==> config.mk <==
export PLATFORM = asap7
export DESIGN_NAME = coin_scheduler
export DESIGN_NICKNAME = d
export VERILOG_FILES = /design/src/rtl/coin_scheduler_pkg.sv /design/src/rtl/coin_scheduler_lfsr16.sv /design/src/rtl/coin_scheduler.sv
export SDC_FILE = /design/constraint.sdc
export NUM_CORES = 1
export LEC_CHECK = 0
export BUFFER_PORTS_ARGS = -buffer_cell BUFx4_ASAP7_75t_R
export CORE_MARGIN = 1.5
export CORE_UTILIZATION = 35
export CORNER = TC
export CTS_CLUSTER_SIZE = 28
export DETAILED_ROUTE_END_ITERATION = 6
export PLACE_DENSITY = 0.62
export SETUP_SLACK_MARGIN = 50.0
export SYNTH_ARGS = -nofsm -noshare
export SYNTH_HDL_FRONTEND = slang
export SYNTH_SLANG_ARGS = --single-unit
==> constraint.sdc <==
# times in ps, capacitances in fF
create_clock -name Clk -period 1180 [get_ports Clk]
set_input_delay 354 -clock Clk [delete_from_list [all_inputs] [get_ports Clk]]
set_output_delay 354 -clock Clk [all_outputs]
set_load 2 [all_outputs]
==> src/rtl/coin_scheduler_pkg.sv <==
// Shared constants, status bit positions and FSM state type for coin_scheduler and lfsr16.
package coin_pkg;

   localparam int NUM_COINS    = 3;
   localparam int SPACING_BASE = 120;
   localparam int INIT_X_BASE  = 400;
   localparam int INIT_X_STEP  = 200;
   localparam int RESET_Y      = 360;

   localparam logic [15:0] LFSR_SEED = 16'hACE1;
   // Feedback taps for x^16 + x^14 + x^13 + x^11 + 1
   localparam logic [15:0] LFSR_TAPS = 16'hB400;

   // One-hot status = {wait, play, win, lose}
   localparam int ST_WAIT = 3;
   localparam int ST_PLAY = 2;
   localparam int ST_WIN  = 1;
   localparam int ST_LOSE = 0;

   typedef enum logic [1:0] {IDLE, RUN, FREEZE} state_t;

endpackage

==> src/rtl/coin_scheduler_lfsr16.sv <==
// 16-bit Fibonacci LFSR, advanced once per enable; also used for hazard placement.
module lfsr16
   import coin_pkg::*;
(
   input  logic        Clk,
   input  logic        Reset,
   input  logic        en_i,
   output logic [15:0] state_o
);

   logic [15:0] lfsr_q;

   always_ff @(posedge Clk) begin
      if (Reset)
         lfsr_q <= LFSR_SEED;
      else if (en_i)
         lfsr_q <= {lfsr_q[14:0], ^(lfsr_q & LFSR_TAPS)};
   end

   assign state_o = lfsr_q;

endmodule

==> src/rtl/coin_scheduler.sv <==
// Coin slot placement, retirement, respawn and scoring, advanced per synchronized frame tick.
// Build option: define COIN_RANDOM_Y_EN for LFSR-jittered coin heights.
module coin_scheduler
   import coin_pkg::*;
#(
   parameter int NUM_COINS = coin_pkg::NUM_COINS,
   parameter int SCREEN_W  = 640,
   parameter int COIN_W    = 16
) (
   input  logic                         Clk,
   input  logic                         Reset,
   input  logic                         frame_clk,
   input  logic [3:0]                   status,
   input  logic [11:0]                  frame_counter,
   input  logic [9:0]                   GroundY,
   input  logic [NUM_COINS-1:0]         CoinStatus,
   output logic [NUM_COINS-1:0][12:0]   CoinFrameX,
   output logic [NUM_COINS-1:0][9:0]    CoinY,
   output logic [NUM_COINS-1:0]         CoinRespawn,
   output logic [7:0]                   score
);

   logic [2:0]                  sync_q;
   logic                        tick_q;
   logic [15:0]                 lfsr;
   logic                        unused_lfsr_bits;
   state_t                      state_q, state_d;
   logic [NUM_COINS-1:0][12:0]  x_q, x_d;
   logic [NUM_COINS-1:0][9:0]   y_q, y_d;
   logic [NUM_COINS-1:0]        resp_q, resp_d;
   logic [NUM_COINS-1:0]        pend_q, pend_d;
   logic [NUM_COINS-1:0]        cs_q, fall_q;
   logic [7:0]                  score_q, score_d;
   logic [NUM_COINS-1:0]        expired, eligible;
   logic [12:0]                 max_x, new_x;
   logic [13:0]                 cand_a, cand_b, cand;
   logic [9:0]                  y_new;
   logic                        found;

   lfsr16 u_lfsr (
      .Clk     (Clk),
      .Reset   (Reset),
      .en_i    (tick_q),
      .state_o (lfsr)
   );

   assign unused_lfsr_bits = ^lfsr[15:7];

`ifdef COIN_RANDOM_Y_EN
   logic [9:0] y_off;
   always_comb begin
      y_off = 10'd40 + {4'd0, lfsr[4:0], 1'b0};
      y_new = (GroundY < y_off + 10'd20) ? 10'd20 : GroundY - y_off;
   end
`else
   always_comb y_new = (GroundY < 10'd80) ? 10'd20 : GroundY - 10'd60;
`endif

   always_comb begin
      max_x = '0;
      for (int unsigned i = 0; i < NUM_COINS; i++) begin
         expired[i] = ({1'b0, x_q[i]} + 14'(COIN_W)) < {2'b00, frame_counter};
         if (x_q[i] > max_x) max_x = x_q[i];
      end
      cand_a = {1'b0, max_x} + 14'(SPACING_BASE) + {7'd0, lfsr[6:0]};
      cand_b = {2'b00, frame_counter} + 14'(SCREEN_W);
      cand   = (cand_a > cand_b) ? cand_a : cand_b;
      new_x  = (cand > 14'h1FFF) ? 13'h1FFF : cand[12:0];
   end

   always_comb begin
      state_d  = state_q;
      x_d      = x_q;
      y_d      = y_q;
      resp_d   = '0;
      pend_d   = pend_q;
      score_d  = score_q;
      found    = 1'b0;
      // A fall landing in the tick cycle is folded into eligibility, so a
      // simultaneous collect and expiry yields a single respawn.
      eligible = expired | pend_q | fall_q;
      case (state_q)
         IDLE: begin
            score_d = '0;
            pend_d  = '0;
            if (status[ST_PLAY])
               state_d = RUN;
            else if (tick_q)
               for (int unsigned i = 0; i < NUM_COINS; i++) begin
                  x_d[i] = 13'(INIT_X_BASE + INIT_X_STEP * i);
                  y_d[i] = y_new;
               end
         end
         RUN: begin
            for (int unsigned i = 0; i < NUM_COINS; i++)
               if (fall_q[i]) begin
                  pend_d[i] = 1'b1;
                  if (score_d != 8'hFF) score_d = score_d + 8'd1;
               end
            if (status[ST_WIN] || status[ST_LOSE])
               state_d = FREEZE;
            else if (tick_q)
               for (int unsigned i = 0; i < NUM_COINS; i++)
                  if (eligible[i] && !found) begin
                     found     = 1'b1;
                     x_d[i]    = new_x;
                     y_d[i]    = y_new;
                     pend_d[i] = 1'b0;
                     resp_d[i] = 1'b1;
                  end
         end
         FREEZE: if (status[ST_WAIT]) state_d = IDLE;
         default: state_d = IDLE;
      endcase
   end

   always_ff @(posedge Clk) begin
      if (Reset) begin
         sync_q  <= '0;
         tick_q  <= 1'b0;
         state_q <= IDLE;
         resp_q  <= '0;
         pend_q  <= '0;
         cs_q    <= '0;
         fall_q  <= '0;
         score_q <= '0;
         for (int unsigned i = 0; i < NUM_COINS; i++) begin
            x_q[i] <= 13'(INIT_X_BASE + INIT_X_STEP * i);
            y_q[i] <= 10'(RESET_Y);
         end
      end else begin
         sync_q  <= {sync_q[1:0], frame_clk};
         tick_q  <= sync_q[1] & ~sync_q[2];
         state_q <= state_d;
         resp_q  <= resp_d;
         pend_q  <= pend_d;
         cs_q    <= CoinStatus;
         fall_q  <= cs_q & ~CoinStatus;
         score_q <= score_d;
         x_q     <= x_d;
         y_q     <= y_d;
      end
   end

   assign CoinFrameX  = x_q;
   assign CoinY       = y_q;
   assign CoinRespawn = resp_q;
   assign score       = score_q;

endmodule

# Word-level counts from Yosys, hierarchy flattened
# Cells that the tools add are included.
[totals] regBits=111 in_bits=32 output_inout_bits=80 wordCells=124
[classes] add_sub_neg=10 magnitude_cmp=9 eq_ne=15 mux=54 bitwise=8 reduce_logical=13
[op_table] op="39-bit two-way mux" count=4
[op_table] op="30-bit two-way mux" count=4
[op_table] op="13-bit two-way mux" count=7
[op_table] op="39-bit one-hot mux with 2 select lines" count=1
[op_table] op="8-bit two-way mux" count=8
[op_table] op="30-bit one-hot mux with 2 select lines" count=1
[op_table] op="13-bit by 5-bit adder with 14-bit output, second input constant" count=3
[op_table] op="14-bit by 12-bit less-than comparator with 1-bit output" count=3
[op_table] op="10-bit two-way mux" count=4
[op_table] op="13-bit > comparator" count=2
[op_table] op="8-bit by 1-bit adder with 8-bit output, second input constant" count=3
[op_table] op="8-bit != test, second input constant" count=3
[op_table] op="2-bit != test, second input constant" count=10
[op_table] op="6-bit AND reduction" count=3
[op_table] op="1-bit two-way mux" count=16
[op_table] op="8-bit one-hot mux with 2 select lines" count=1
[op_table] op="16-bit parity" count=1
[op_table] op="13-bit by 7-bit adder with 14-bit output, second input constant" count=1
[op_table] op="14-bit by 7-bit adder with 14-bit output" count=1
[op_table] op="14-bit by 13-bit > comparator with 1-bit output" count=1
[op_table] op="14-bit by 13-bit > comparator with 1-bit output, second input constant" count=1
[op_table] op="14-bit two-way mux" count=1
[op_table] op="12-bit by 10-bit adder with 13-bit output, second input constant" count=1
[op_table] op="13-bit by 1-bit > comparator with 1-bit output, second input constant" count=1
[op_table] op="other kinds (20)" count=28

# Depth between registers and ports, before layout
# Gate-level depths: netlist of the first run.
[depth] word_depth=20 ltp_mapped=32 ltp_nobuf=27

# Cells and area by module
# Synthesis of the first run repeated with hierarchy kept, for this count alone.
[unflattened] hier_cells=1197 hier_area_um2=141.557
[modules_own_cells] module="coin_scheduler" n_inst=1 cells_each=1117 area_per_inst_um2=131.293 seq_area_each_um2=27.702
[modules_own_cells] module="lfsr16" n_inst=1 cells_each=80 area_per_inst_um2=10.264 seq_area_each_um2=4.666

# Worst setup path before layout of the first run
# No wires, ideal clock.
[synth_timing] path_type="reg2reg" from="register x_q (netlist bit CoinFrameX[24])" to="register x_q (netlist bit CoinFrameX[8])" setup_time_ps=21.4 t_arrival_ps=982.4 required_time_ps=1158.6 setup_slack_ps=176.2 path_stages_with_launch=31 n_path_buf=3 synth_period_minus_slack_ps=1003.8 cell_sequence="DFFHQNx1 > INVx2 > OA211x2 > AO21x1 > AO221x1 > BUFx6f > OA21x2 > AO221x1 > OR4x1 > OR2x2 > OA21x2 > BUFx2 > AND3x1 > NOR2x1 > NOR2x1 > INVx1 > FAx1 > NAND2x1 > AO21x1 > OA31x2 > AO21x2 > AO21x1 > INVx2 > FAx1 > AO221x1 > OR3x1 > OR4x1 > AO32x1 > BUFx6f > AO32x1 > AOI22x1"
[synth_between] elab_chain_cells=14
[synth_lines] item="start, declared" line="coin_scheduler.sv:28" source="logic [NUM_COINS-1:0][12:0] x_q, x_d;"
[synth_lines] item="start signal, assigned by index" line="coin_scheduler.sv:128" source="x_q[i] <= 13'(INIT_X_BASE + INIT_X_STEP * i);"
[synth_lines] item="13-bit > comparator" line="coin_scheduler.sv:63" source="if (x_q[i] > max_x) max_x = x_q[i];"
[synth_lines] item="13-bit two-way mux *" line="coin_scheduler.sv:63"
[synth_lines] item="13-bit > comparator" line="coin_scheduler.sv:63"
[synth_lines] item="13-bit two-way mux *" line="coin_scheduler.sv:63"
[synth_lines] item="13-bit by 7-bit adder with 14-bit output *" line="coin_scheduler.sv:65" source="cand_a = {1'b0, max_x} + 14'(SPACING_BASE) + {7'd0, lfsr[6:0]};"
[synth_lines] item="14-bit by 7-bit adder with 14-bit output *" line="coin_scheduler.sv:65"
[synth_lines] item="14-bit by 13-bit > comparator with 1-bit output" line="coin_scheduler.sv:67" source="cand = (cand_a > cand_b) ? cand_a : cand_b;"
[synth_lines] item="14-bit two-way mux *" line="coin_scheduler.sv:67"
[synth_lines] item="14-bit by 13-bit > comparator with 1-bit output" line="coin_scheduler.sv:68" source="new_x = (cand > 14'h1FFF) ? 13'h1FFF : cand[12:0];"
[synth_lines] item="13-bit two-way mux *" line="coin_scheduler.sv:68"
[synth_lines] item="13-bit two-way mux *" line="coin_scheduler.sv:104" source="if (eligible[i] && !found) begin"
[synth_lines] item="39-bit two-way mux *" line="coin_scheduler.sv:102" source="else if (tick_q)"
[synth_lines] item="39-bit two-way mux *" line="coin_scheduler.sv:100" source="if (status[ST_WIN] || status[ST_LOSE])"
[synth_lines] item="39-bit one-hot mux with 2 select lines *" line="coin_scheduler.sv:82" source="case (state_q)"
# Every way passes the cells marked *; elsewhere a longest branch is shown, timed or not. The select of a mux whose other input is x is not followed.
# A chain may end at the register's enable or synchronous reset.

# Worst setup path after layout of the first run
[layout_timing] from="register x_q (netlist bit CoinFrameX[21])" to="register x_q (netlist bit CoinFrameX[8])"
# The elaborated chain is that of the path after synthesis.

==> impl_metrics.yaml, run 1 <==
yosys:
  yosys_warnings: 1
  synth_area_per_cell_um2: 0.118
  ys.flop_type: "DFFHQNx1"
  synth_comb_area_leader: "compound AO/OA/AOI/OAI gates"
  synth-compound-area-share: 0.323
  postSynthCellCount: 1152
  synthArstFlopShare: 0
  synth-seq-cells: 111
  synth_xor_area_frac: 0.0741
  synth_fa_ha_area_frac: 0.0228
  syn_area_um2: 136
  yosys.area_share.simple: 0.248
  seq_area_frac_synth: 0.237
  syn_nets: 1187
  yosysUniqueCellTypes: 49
worst_setup_path:
  reg2reg_slack_ps: 82
  crit_start: "CoinFrameX[21]$_SDFFE_PP0P_"
  critical_path_required_ps: 1240
  endpoint_kind: "register"
  crit_arrival_ps: 1158
  cp_max_fo: 17
  crit_top_cell: "AO221x1"
  worst_setup_path_start_kind: "register"
  crit_buf_inv: 4
  slowest_stage: "DFFHQNx1"
  critPathKind: "reg -> reg"
  reg2reg_from: "CoinFrameX[21]$_SDFFE_PP0P_"
  max_stage_delay_ps: 95
  path_delay_family: "compound AO/OA/AOI/OAI gates"
floorplanning:
  dieArea_um2: 517
  ios: 112
  die_y_um: 22.7
  start_util: 0.356
  core-area_um2: 383
  placementRows: 72
  die_w_um: 22.7
layout:
  multi_input_area_um2: 91.2
  nFillCells: 1888
  final_common_cell: "INVx1"
  synthToLayoutAreaGrowth_pct: 9.26
  seq_area_um2: 32.5
  final_cell_mix: "INVx1 (122), BUFx4 (120), DFFHQNx1 (105), AO21x1 (95), NAND2x1 (89)"
  drive_above_1_share: 0.415
  fin_nets: 1242
  diodes: 0
pwr:
  p_int_uw: 171
  power.share.clock: 0.283
  seq_power_share: 0.449
  switchingPower_uw: 84.0
  power_leakage_nw: 159
  powerDensity_nw_per_um2: 1710
  ir_drop_mv: 0.678
  combPwrFrac: 0.268
  sw_frac_of_total: 0.330
routing:
  wl_mm: 3.77
  viasPerCell: 8.09
  vias: 10968
  drtPass1Iterations: 4
  initialDrtViolationCount: 278
  drc: 0
  dr_wl_m4_um: 510
  wl_m2_mm: 1.46
  drtAntennaViolNets: 0
  post_drt_wl_per_cell_um: 2.78
  m3_length_mm: 1.70
sta:
  relSlewSlack: 0.526
  skew_ps: 6.55
  tightest_slew_ps: 152
  hold_violations: 0
  fmax_mhz: 911
  tns_ps: 0
  finalCritPeriodShare: 0.931
  fin_ws_ps: 82.0
  holdWs_ps: 43.1
  slew_viol_final: 0
  rsz0062_at_grt: "no"
  fin_crit_ps: 1098
  setup_viol: 0
run:
  cap_violations: 0
hold_path:
  hp-start: "sync_q[0]$_SDFF_PP0_"
  hold_class: "reg -> reg"
clock_tree:
  cts-buffers-inserted: 9
  clk_pin_slew_worst_paths_ps: 38
  cts_htree_levels: 3
  root_buffer: "BUFx4"
  cts_tree: "built"
  cts_buffer_depth: 2
  clock-sinks: 111
  clkLatencyLatePin_ps: 73
  cts_hold_repair.buffers: 0
placement:
  gp_congestion: 0.630
  io_buffer_count: 111
  place_ws_ps: 63.1
  dpl.hpwl_mm: 2.94
grt:
  grt_pass1_wl_mm: 5.52
  m3_usage: 0.160
  use_m2: 0.201
  grt_overflow: 0
  m4_usage: 0.0386
  grt_pass1_vias: 9605
  grt-busiest-layer: "M2"
  grtUsageTotal: 0.0851
  grt_max_degree: 45
outcome:
  status: "completed"
## final timing paths
check / to / cells after the start
setup reg to reg: CoinFrameX[8]$_SDFFE_PP1P_ / 28
setup / recovery: CoinFrameX[8]$_SDFFE_PP1P_ / 28
hold / removal: sync_q[1]$_SDFF_PP0_ / 1
hold reg to reg: sync_q[1]$_SDFF_PP0_ / 1
## cell usage after synthesis, drive strengths merged (39+ instances only)
cell type	number	area, um2
AND2	80	7.06
AND3	39	3.41
AO21	96	8.41
BUF	80	6.81
DFFHQN	111	32.4
INV	135	6.15
NAND2	91	8.02
OA211	59	6.88
OR2	52	4.55
OR3	42	3.67
XNOR2	48	7.71
## worst register-to-register path: cells and delay by family, from the launching register on
kind,cells,stage delay (ps)
AO/OA/AOI/OAI,14,553
adder cells (fa/ha/maj),2,98
buffers and inverters,4,96
flip-flops,1,95
AND/OR/NAND/NOR,8,245
## cells by family (layout without fill, tap and decap cells)
group,after synthesis,count (layout)
xor+xnor,63,63
simple gates,373,373
compound gates,368,368
buf+inv,215,275
fa+ha+maj,22,22
flops,111,111
## state kept, by name (all words and copies together), names as in the netlist
register        count
CoinFrameX         39
CoinRespawn         3
CoinY              30
cs_q                3
fall_q              3
pend_q              3
score               8
state_q             2
sync_q              3
tick_q              1
u_lfsr.state_o     16
## through the flow
stage | power (mW) | utilization | instance area, um2 | std cells
5_1_grt | 0.261 | 0.389 | 149 | 1356
3_5_place_dp | 0.187 | 0.381 | 146 | 1336
4_1_cts | 0.255 | 0.388 | 149 | 1352
2_1_floorplan | 0.176 | - | 136 | 1152
3_3_place_gp | 0.186 | 0.381 | 146 | 1336
6_report | 0.255 | 0.389 | 149 | 1356
## layout make-up
class | instances | area share
clock buffers | 11 | 0.00958
clock inverters | 5 | 0.00802
inverters | 135 | 0.0413
multi-input cells | 826 | 0.612
flip-flops and latches | 111 | 0.218
well taps | 144 | 0.0282
repair buffers | 124 | 0.0836
## layer usage
layer / up-vias / part of all wire
M1: 4147 / -
M2: 5986 / 0.39
M3: 765 / 0.45
M4: 70 / 0.14
M5: 0 / 0.026
M6: 0 / 0
M7: - / 0
## what timing repair did
item / 4_1_cts / 5_1_grt
hold endpoints to repair: 0 / 0
resized for setup: 0 / 8
setup buffers: 0 / 4
setup endpoints to repair: 0 / 39
## power by group through the flow
stage	clock network, mW	logic [mW]	registers (mW)
2_1_floorplan	0	0.0578	0.119
4_1_cts	0.0729	0.0674	0.114
3_5_place_dp	0	0.0672	0.119
6_report	0.0721	0.0683	0.114
5_1_grt	0.0758	0.0706	0.114
3_3_place_gp	0	0.0671	0.119
(Power assumes the default switching activity.)
==> run 2, diff against run 1 <==
- ABC_AREA: unset -> 1
==> run 2 against run 1 <==
  * Power grew 52%
  * Via count rose by 2.1%
  * Sequential power hardly changed
  * Largest cell class unchanged
  * Sequential cell count unchanged
  * Global-route usage shrank 0.75 points
  * Synthesized cell count rose by 13%
  * Maximum frequency is 3.6% higher
  * Design area up 10%
  * Clock skew is essentially flat
==> impl_metrics.yaml, run 2 <==
outcome:
  status: "completed"
yosys:
  yosysTopAreaCell: "DFFHQNx1"
  yosysUniqueCellTypes: 42
  synth_area_per_cell_um2: 0.114
  syn_nets: 1335
  synth_common_cells: "INVx1 (183), NAND2x1 (139), NOR2x1 (125)"
  synth-seq-cells: 111
  syn_area_um2: 149
  synth_top_area_share: 0.218
  synth_xor_area_frac: 0.0671
  ys.flop_type: "DFFHQNx1"
  synth_comb_area_leader: "compound AO/OA/AOI/OAI gates"
  postSynthCellCount: 1300
  synthArstFlopShare: 0
  synth-compound-area-share: 0.329
  synth_fa_ha_area_frac: 0.00677
  yosys_warnings: 1
  synth.most_common_cell: "INVx1"
  seq_area_frac_synth: 0.218
  synthTopCellsByArea: "DFFHQNx1 (22%), OAI21x1 (9.4%), AOI21x1 (8.3%)"
  yosys.area_share.simple: 0.282
layout:
  fin_util: 0.394
  drive_above_1_share: 0.278
  largest_reg_flops: 39
  diodes: 0
  synthToLayoutAreaGrowth_pct: 10.3
  fin_nets: 1424
  final_common_cell: "INVx1"
  final_cell_mix: "INVx1 (183), NAND2x1 (139), NOR2x1 (125), OAI21x1 (120), BUFx4 (120)"
  nFillCells: 2141
grt:
  grt_max_degree: 63
  grtUsageTotal: 0.0776
  grt_pass1_vias: 10316
  grt_overflow: 0
  grt_pass1_wl_mm: 5.56
pwr:
  ir_drop_mv: 0.885
  powerDensity_nw_per_um2: 2360
  power_leakage_nw: 159
sta:
  fin_crit_ps: 1060
  finalCritPeriodShare: 0.898
  skew_ps: 6.54
  slew_viol_final: 0
  tns_ps: 0
  tightest_slew_ps: 251
  relSlewSlack: 0.217
  hold_violations: 0
  setup_viol: 0
  rsz0062_at_grt: "no"
  fmax_mhz: 944
worst_setup_path:
  critical_path_required_ps: 1234
  max_stage_delay_ps: 86
  critPathKind: "reg -> reg"
  worst_setup_path_start_kind: "register"
  endpoint_kind: "register"
  slowest_stage: "DFFHQNx1"
  crit_buf_inv: 5
  path_delay_family: "simple AND/OR/NAND/NOR gates"
  crit_arrival_ps: 1114
  crit_top_cell: "OAI21x1"
  cp_max_fo: 12
clock_tree:
  clkLatencyLatePin_ps: 71
  cts-buffers-inserted: 9
  cts_htree_levels: 3
  cts_buffer_depth: 2
  cts_tree: "built"
  root_buffer: "BUFx4"
  clock-sinks: 111
  cts_hold_repair.buffers: 0
  clk_pin_slew_worst_paths_ps: 37
routing:
  drtAntennaViolNets: 0
  drtPass1Iterations: 3
  wl_m2_mm: 1.47
  initialDrtViolationCount: 175
  vias: 11195
  m3_length_mm: 1.67
  wl_mm: 3.63
  drc: 0
  dr_wl_m4_um: 410
  post_drt_wl_per_cell_um: 2.35
  viasPerCell: 7.25
hold_path:
  hold_class: "reg -> reg"
floorplanning:
  core-area_um2: 417
  start_util: 0.357
  die_w_um: 23.6
  die_y_um: 23.6
  dieArea_um2: 557
  placementRows: 75
  ios: 112
placement:
  gp_congestion: 0.606
  io_buffer_count: 111
  dpl.hpwl_mm: 2.95
run:
  cap_violations: 0
==> run 2: cell types whose count changed after synthesis, moves of 19 or more <==
cell	change
XNOR2x2	-37
OR3x1	-30
AND2x2	-32
NAND2x1	+49
AOI21x1	+82
OR2x2	-46
OA211x2	-47
OAI21x1	+101
XOR2x2	+35
INVx1	+61
AO221x1	-32
OA21x2	+21
NOR2x1	+89
AND3x1	-19
==> run 2: final cells by class <==
| type | count | area [um2] | area share |
|---|---|---|---|
| Clock inverter | 6 | 1.11 | 0.00676 |
| Timing Repair Buffer | 140 | 14.0 | 0.0856 |
| Clock buffer | 10 | 1.36 | 0.00827 |
| Tap cell | 150 | 4.37 | 0.0267 |
| Sequential cell | 111 | 32.4 | 0.197 |
| Inverter | 200 | 9.01 | 0.0549 |
| Multi-Input combinational cell | 927 | 102 | 0.620 |
==> run 2: cells by family after synthesis <==
family	after synthesis
AO/OA/AOI/OAI	437
XOR/XNOR	62
adder cells (fa/ha/maj)	6
buffers and inverters	262
flip-flops	111
AND/OR/NAND/NOR	422
==> run 2: through the flow <==
stage / worst slack [ps] / instance area (um2) / power [mW] / hold WS (ps) / std cells
global placement: 60.3 / 160 / 0.318 / 49.6 / 1515
detailed placement: 50.8 / 160 / 0.319 / 49.7 / 1515
CTS: 87.2 / 163 / 0.387 / 44.6 / 1533
global route: 71.7 / 164 / 0.402 / 48.5 / 1544
finish: 120 / 164 / 0.387 / 46.1 / 1544
floorplan: 160 / 149 / 0.298 / 48.9 / 1300
==> run 2: worst register-to-register path, delay by kind of cell (launching register included) <==
kind	cells	stage delay, ps
simple gates	16	473
flops	1	86
fa+ha+maj	2	87
compound gates	12	314
buf+inv	5	83
==> run 2: worst paths after layout <==
check / cells after the start / end / slack, ps / start
worst max-delay path: 35 / CoinFrameX[4]$_SDFFE_PP1P_ / 120 / CoinFrameX[15]$_SDFFE_PP0P_
worst min register to register: 1 / sync_q[1]$_SDFF_PP0_ / 46 / sync_q[0]$_SDFF_PP0_
worst max register to register: 35 / CoinFrameX[4]$_SDFFE_PP1P_ / 120 / CoinFrameX[15]$_SDFFE_PP0P_
worst min-delay path: 1 / sync_q[1]$_SDFF_PP0_ / 46 / sync_q[0]$_SDFF_PP0_
==> run 2: per-layer routing <==
metal / up-vias / global-route usage / part of all wire
M5: 0 / 0.0160 / 0.023
M3: 565 / 0.149 / 0.46
M6: 0 / 0 / 0
M4: 75 / 0.0285 / 0.11
M1: 4417 / - / -
M2: 6138 / 0.185 / 0.40
M7: - / 0 / 0
==> run 2: power breakdown <==
| group | switching [mW] | total, mW | internal [mW] |
|---|---|---|---|
| clock | 0.0428 | 0.0689 | 0.0261 |
| combinational | 0.128 | 0.201 | 0.0733 |
| sequential | 0.00307 | 0.117 | 0.114 |
| total | 0.174 | 0.387 | 0.213 |
==> run 2: what timing repair did <==
action	4_1_cts	5_1_grt
pin swaps	0	1
setup buffers	2	11
endpoints found under the setup margin	20	39
gates resized for setup	0	0
cloned	0	0
==> run 3, diff against run 2 <==
--- a/config.mk
+++ b/config.mk
@@ -17,3 +17,5 @@
 export SYNTH_ARGS = -nofsm -noshare
 export SYNTH_HDL_FRONTEND = slang
+export SYNTH_HIERARCHICAL = 1
+export SYNTH_MINIMUM_KEEP_SIZE = 0
 export SYNTH_SLANG_ARGS = --single-unit
==> constraint.sdc (replaced) <==
# times in ps, capacitances in fF
create_clock -name Clk -period 1180 [get_ports Clk]
set_input_delay 354 -clock Clk [delete_from_list [all_inputs] [get_ports Clk]]
set_output_delay 354 -clock Clk [all_outputs]
set_load 1 [all_outputs]
==> run 3 against run 2 <==
  * Clock skew is 0.52 ps lower
  * Hold slack worse by 1.3 ps
  * Sequential cell count unchanged
  * Wire length is 0.33% higher
  * Via count decreased by 1.5%
  * Power rose by 5.2%
  * Setup slack lost 27 ps
  * Combinational power up 6%
  * Count of clock-buffer cells in the layout increased by 2
==> impl_metrics.yaml, run 3 <==
outcome:
  status: "completed"
yosys:
  synth.most_common_cell: "INVx1"
  synthArstFlopShare: 0
  postSynthCellCount: 1324
  ys.flop_type: "DFFHQNx1"
  synth_area_per_cell_um2: 0.111
  synth_common_cells: "INVx1 (208), NAND2x1 (150), NOR2x1 (136)"
  seq_area_frac_synth: 0.221
  yosys_warnings: 33
  synth_top_area_share: 0.221
  syn_nets: 1359
  yosysUniqueCellTypes: 42
  synthTopCellsByArea: "DFFHQNx1 (22%), NAND2x1 (8.9%), OAI21x1 (8.4%)"
  synth-seq-cells: 111
  yosysTopAreaCell: "DFFHQNx1"
  syn_area_um2: 147
worst_setup_path:
  max_stage_delay_ps: 83
  endpoint_kind: "register"
  worst_setup_path_start_kind: "register"
  critPathKind: "reg -> reg"
  slowest_stage: "DFFHQNx1"
  critical_path_required_ps: 1248
  cp_max_fo: 20
  crit_arrival_ps: 1154
pwr:
  p_int_uw: 228
  power.share.clock: 0.192
  powerDensity_nw_per_um2: 2510
  sw_frac_of_total: 0.439
  seq_power_share: 0.285
  power_leakage_nw: 159
  combPwrFrac: 0.522
  ir_drop_mv: 1.02
  switchingPower_uw: 179
routing:
  drtPass1Iterations: 4
  drtAntennaViolNets: 0
  initialDrtViolationCount: 203
  drc: 0
  wl_mm: 3.64
  viasPerCell: 7.04
  vias: 11024
  post_drt_wl_per_cell_um: 2.32
placement:
  io_buffer_count: 111
  placed_cell_area_um2: 159
  gp_congestion: 0.635
  dpl.hpwl_mm: 3.01
grt:
  grt_pass1_wl_mm: 5.58
  grt_max_degree: 57
  grtUsageTotal: 0.0796
  grt_pass1_vias: 10009
  grt_overflow: 0
sta:
  skew_ps: 6.02
  fin_crit_ps: 1086
  tightest_slew_ps: 240
  relSlewSlack: 0.249
  tns_ps: 0
  finalCritPeriodShare: 0.920
  hold_violations: 0
  setup_viol: 0
  slew_viol_final: 0
  fmax_mhz: 921
  rsz0062_at_grt: "no"
layout:
  nFillCells: 2101
  final_common_cell: "INVx1"
  largest_reg_flops: 39
  design_area_um2: 162
  multi_input_area_um2: 98.6
  final_cell_mix: "INVx1 (207), NAND2x1 (149), NOR2x1 (136), BUFx4 (120), AO21x1 (107)"
  seq_area_um2: 32.5
  diodes: 0
  fin_nets: 1446
  fin_util: 0.393
  synthToLayoutAreaGrowth_pct: 10.6
  drive_above_1_share: 0.283
clock_tree:
  cts_htree_levels: 3
  cts-buffers-inserted: 9
  clock-sinks: 111
  cts_buffer_depth: 2
  clk_pin_slew_worst_paths_ps: 34
  clkLatencyLatePin_ps: 73
  root_buffer: "BUFx4"
  cts_tree: "built"
floorplanning:
  core-area_um2: 413
  die_y_um: 23.5
  ios: 112
  dieArea_um2: 551
  placementRows: 75
  die_w_um: 23.5
  start_util: 0.355
run:
  cap_violations: 0
hold_path:
  hold_class: "reg -> reg"
-- run 3: cell count changes after synthesis, moves of 5 or more --
cell      change
INVx1        +25
AO21x1       +16
AOI211x1      -8
XOR2x2        +6
AOI22x1       -5
NAND2x1      +11
AOI21x1      -10
OAI21x1      -14
XNOR2x2       -6
NOR2x1       +11
OA21x2       +15
OA211x2       -7
-- run 3: through the flow --
step / hold WS, ps / worst slack, ps / total power [mW] / std cells
after floorplan: 48.9 / 188 / 0.305 / 1324
after global placement: 49.4 / 93.7 / 0.331 / 1547
after detailed placement: 49.7 / 73.7 / 0.332 / 1547
after CTS: 45.5 / 68.2 / 0.407 / 1563
after global routing: 48.5 / 57.9 / 0.422 / 1566
final: 44.8 / 94.0 / 0.407 / 1566
-- run 3: cell type report --
cell class                 count  area share
tap                          150      0.0270
timing repair buffer         135      0.0838
sequential                   111       0.200
clock inverter                 4     0.00395
inverter                     232      0.0653
multi-input combinational    922       0.608
clock buffer                  12      0.0123
-- run 3: kinds of logic after synthesis --
logic type               synth area share
AND/OR/NAND/NOR                     0.286
buffers and inverters               0.108
flip-flops                          0.221
adder cells (fa/ha/maj)           0.00596
AO/OA/AOI/OAI                       0.313
XOR/XNOR                           0.0668
-- run 3: repair_timing --
| item | in CTS | in global routing |
|---|---|---|
| hold buffers | 0 | 0 |
| resized for setup | 0 | 8 |
| endpoints found under the setup margin | 0 | 39 |
| setup buffers | 0 | 3 |
-- run 3: path summary, 6_finish.rpt --
check                         startpoint                     endpoint  slack [ps]  depth (start not counted)
max          CoinFrameX[14]$_SDFFE_PP0P_  CoinFrameX[29]$_SDFFE_PP0P_          94                         39
min                 sync_q[0]$_SDFF_PP0_         sync_q[1]$_SDFF_PP0_          45                          1
max reg2reg  CoinFrameX[14]$_SDFFE_PP0P_  CoinFrameX[29]$_SDFFE_PP0P_          94                         39
min reg2reg         sync_q[0]$_SDFF_PP0_         sync_q[1]$_SDFF_PP0_          45                          1
-- run 3: power groups by stage --
stage	registers [mW]	clock network, mW	logic [mW]
2_1_floorplan	0.120	0	0.185
3_3_place_gp	0.121	0	0.209
3_5_place_dp	0.121	0	0.210
4_1_cts	0.116	0.0796	0.211
5_1_grt	0.116	0.0832	0.222
6_report	0.116	0.0783	0.213
-- run 3: worst max-delay path, delay by kind of cell (launching register included) --
| family | cells | cell delay, ps |
|---|---|---|
| adders and majority gates | 2 | 119 |
| and+or+nand+nor | 16 | 361 |
| AOI/OAI and AO/OA | 14 | 310 |
| DFF | 1 | 83 |
| buffers and inverters | 7 | 190 |
-- run 3: routing by layer --
layer	global-route usage	share of wire	routed length, um
M4	0.0217	0.088	321
M3	0.149	0.46	1660
M2	0.199	0.43	1560
M7	0	0	0
M6	0	0	0
M5	0.0191	0.026	96
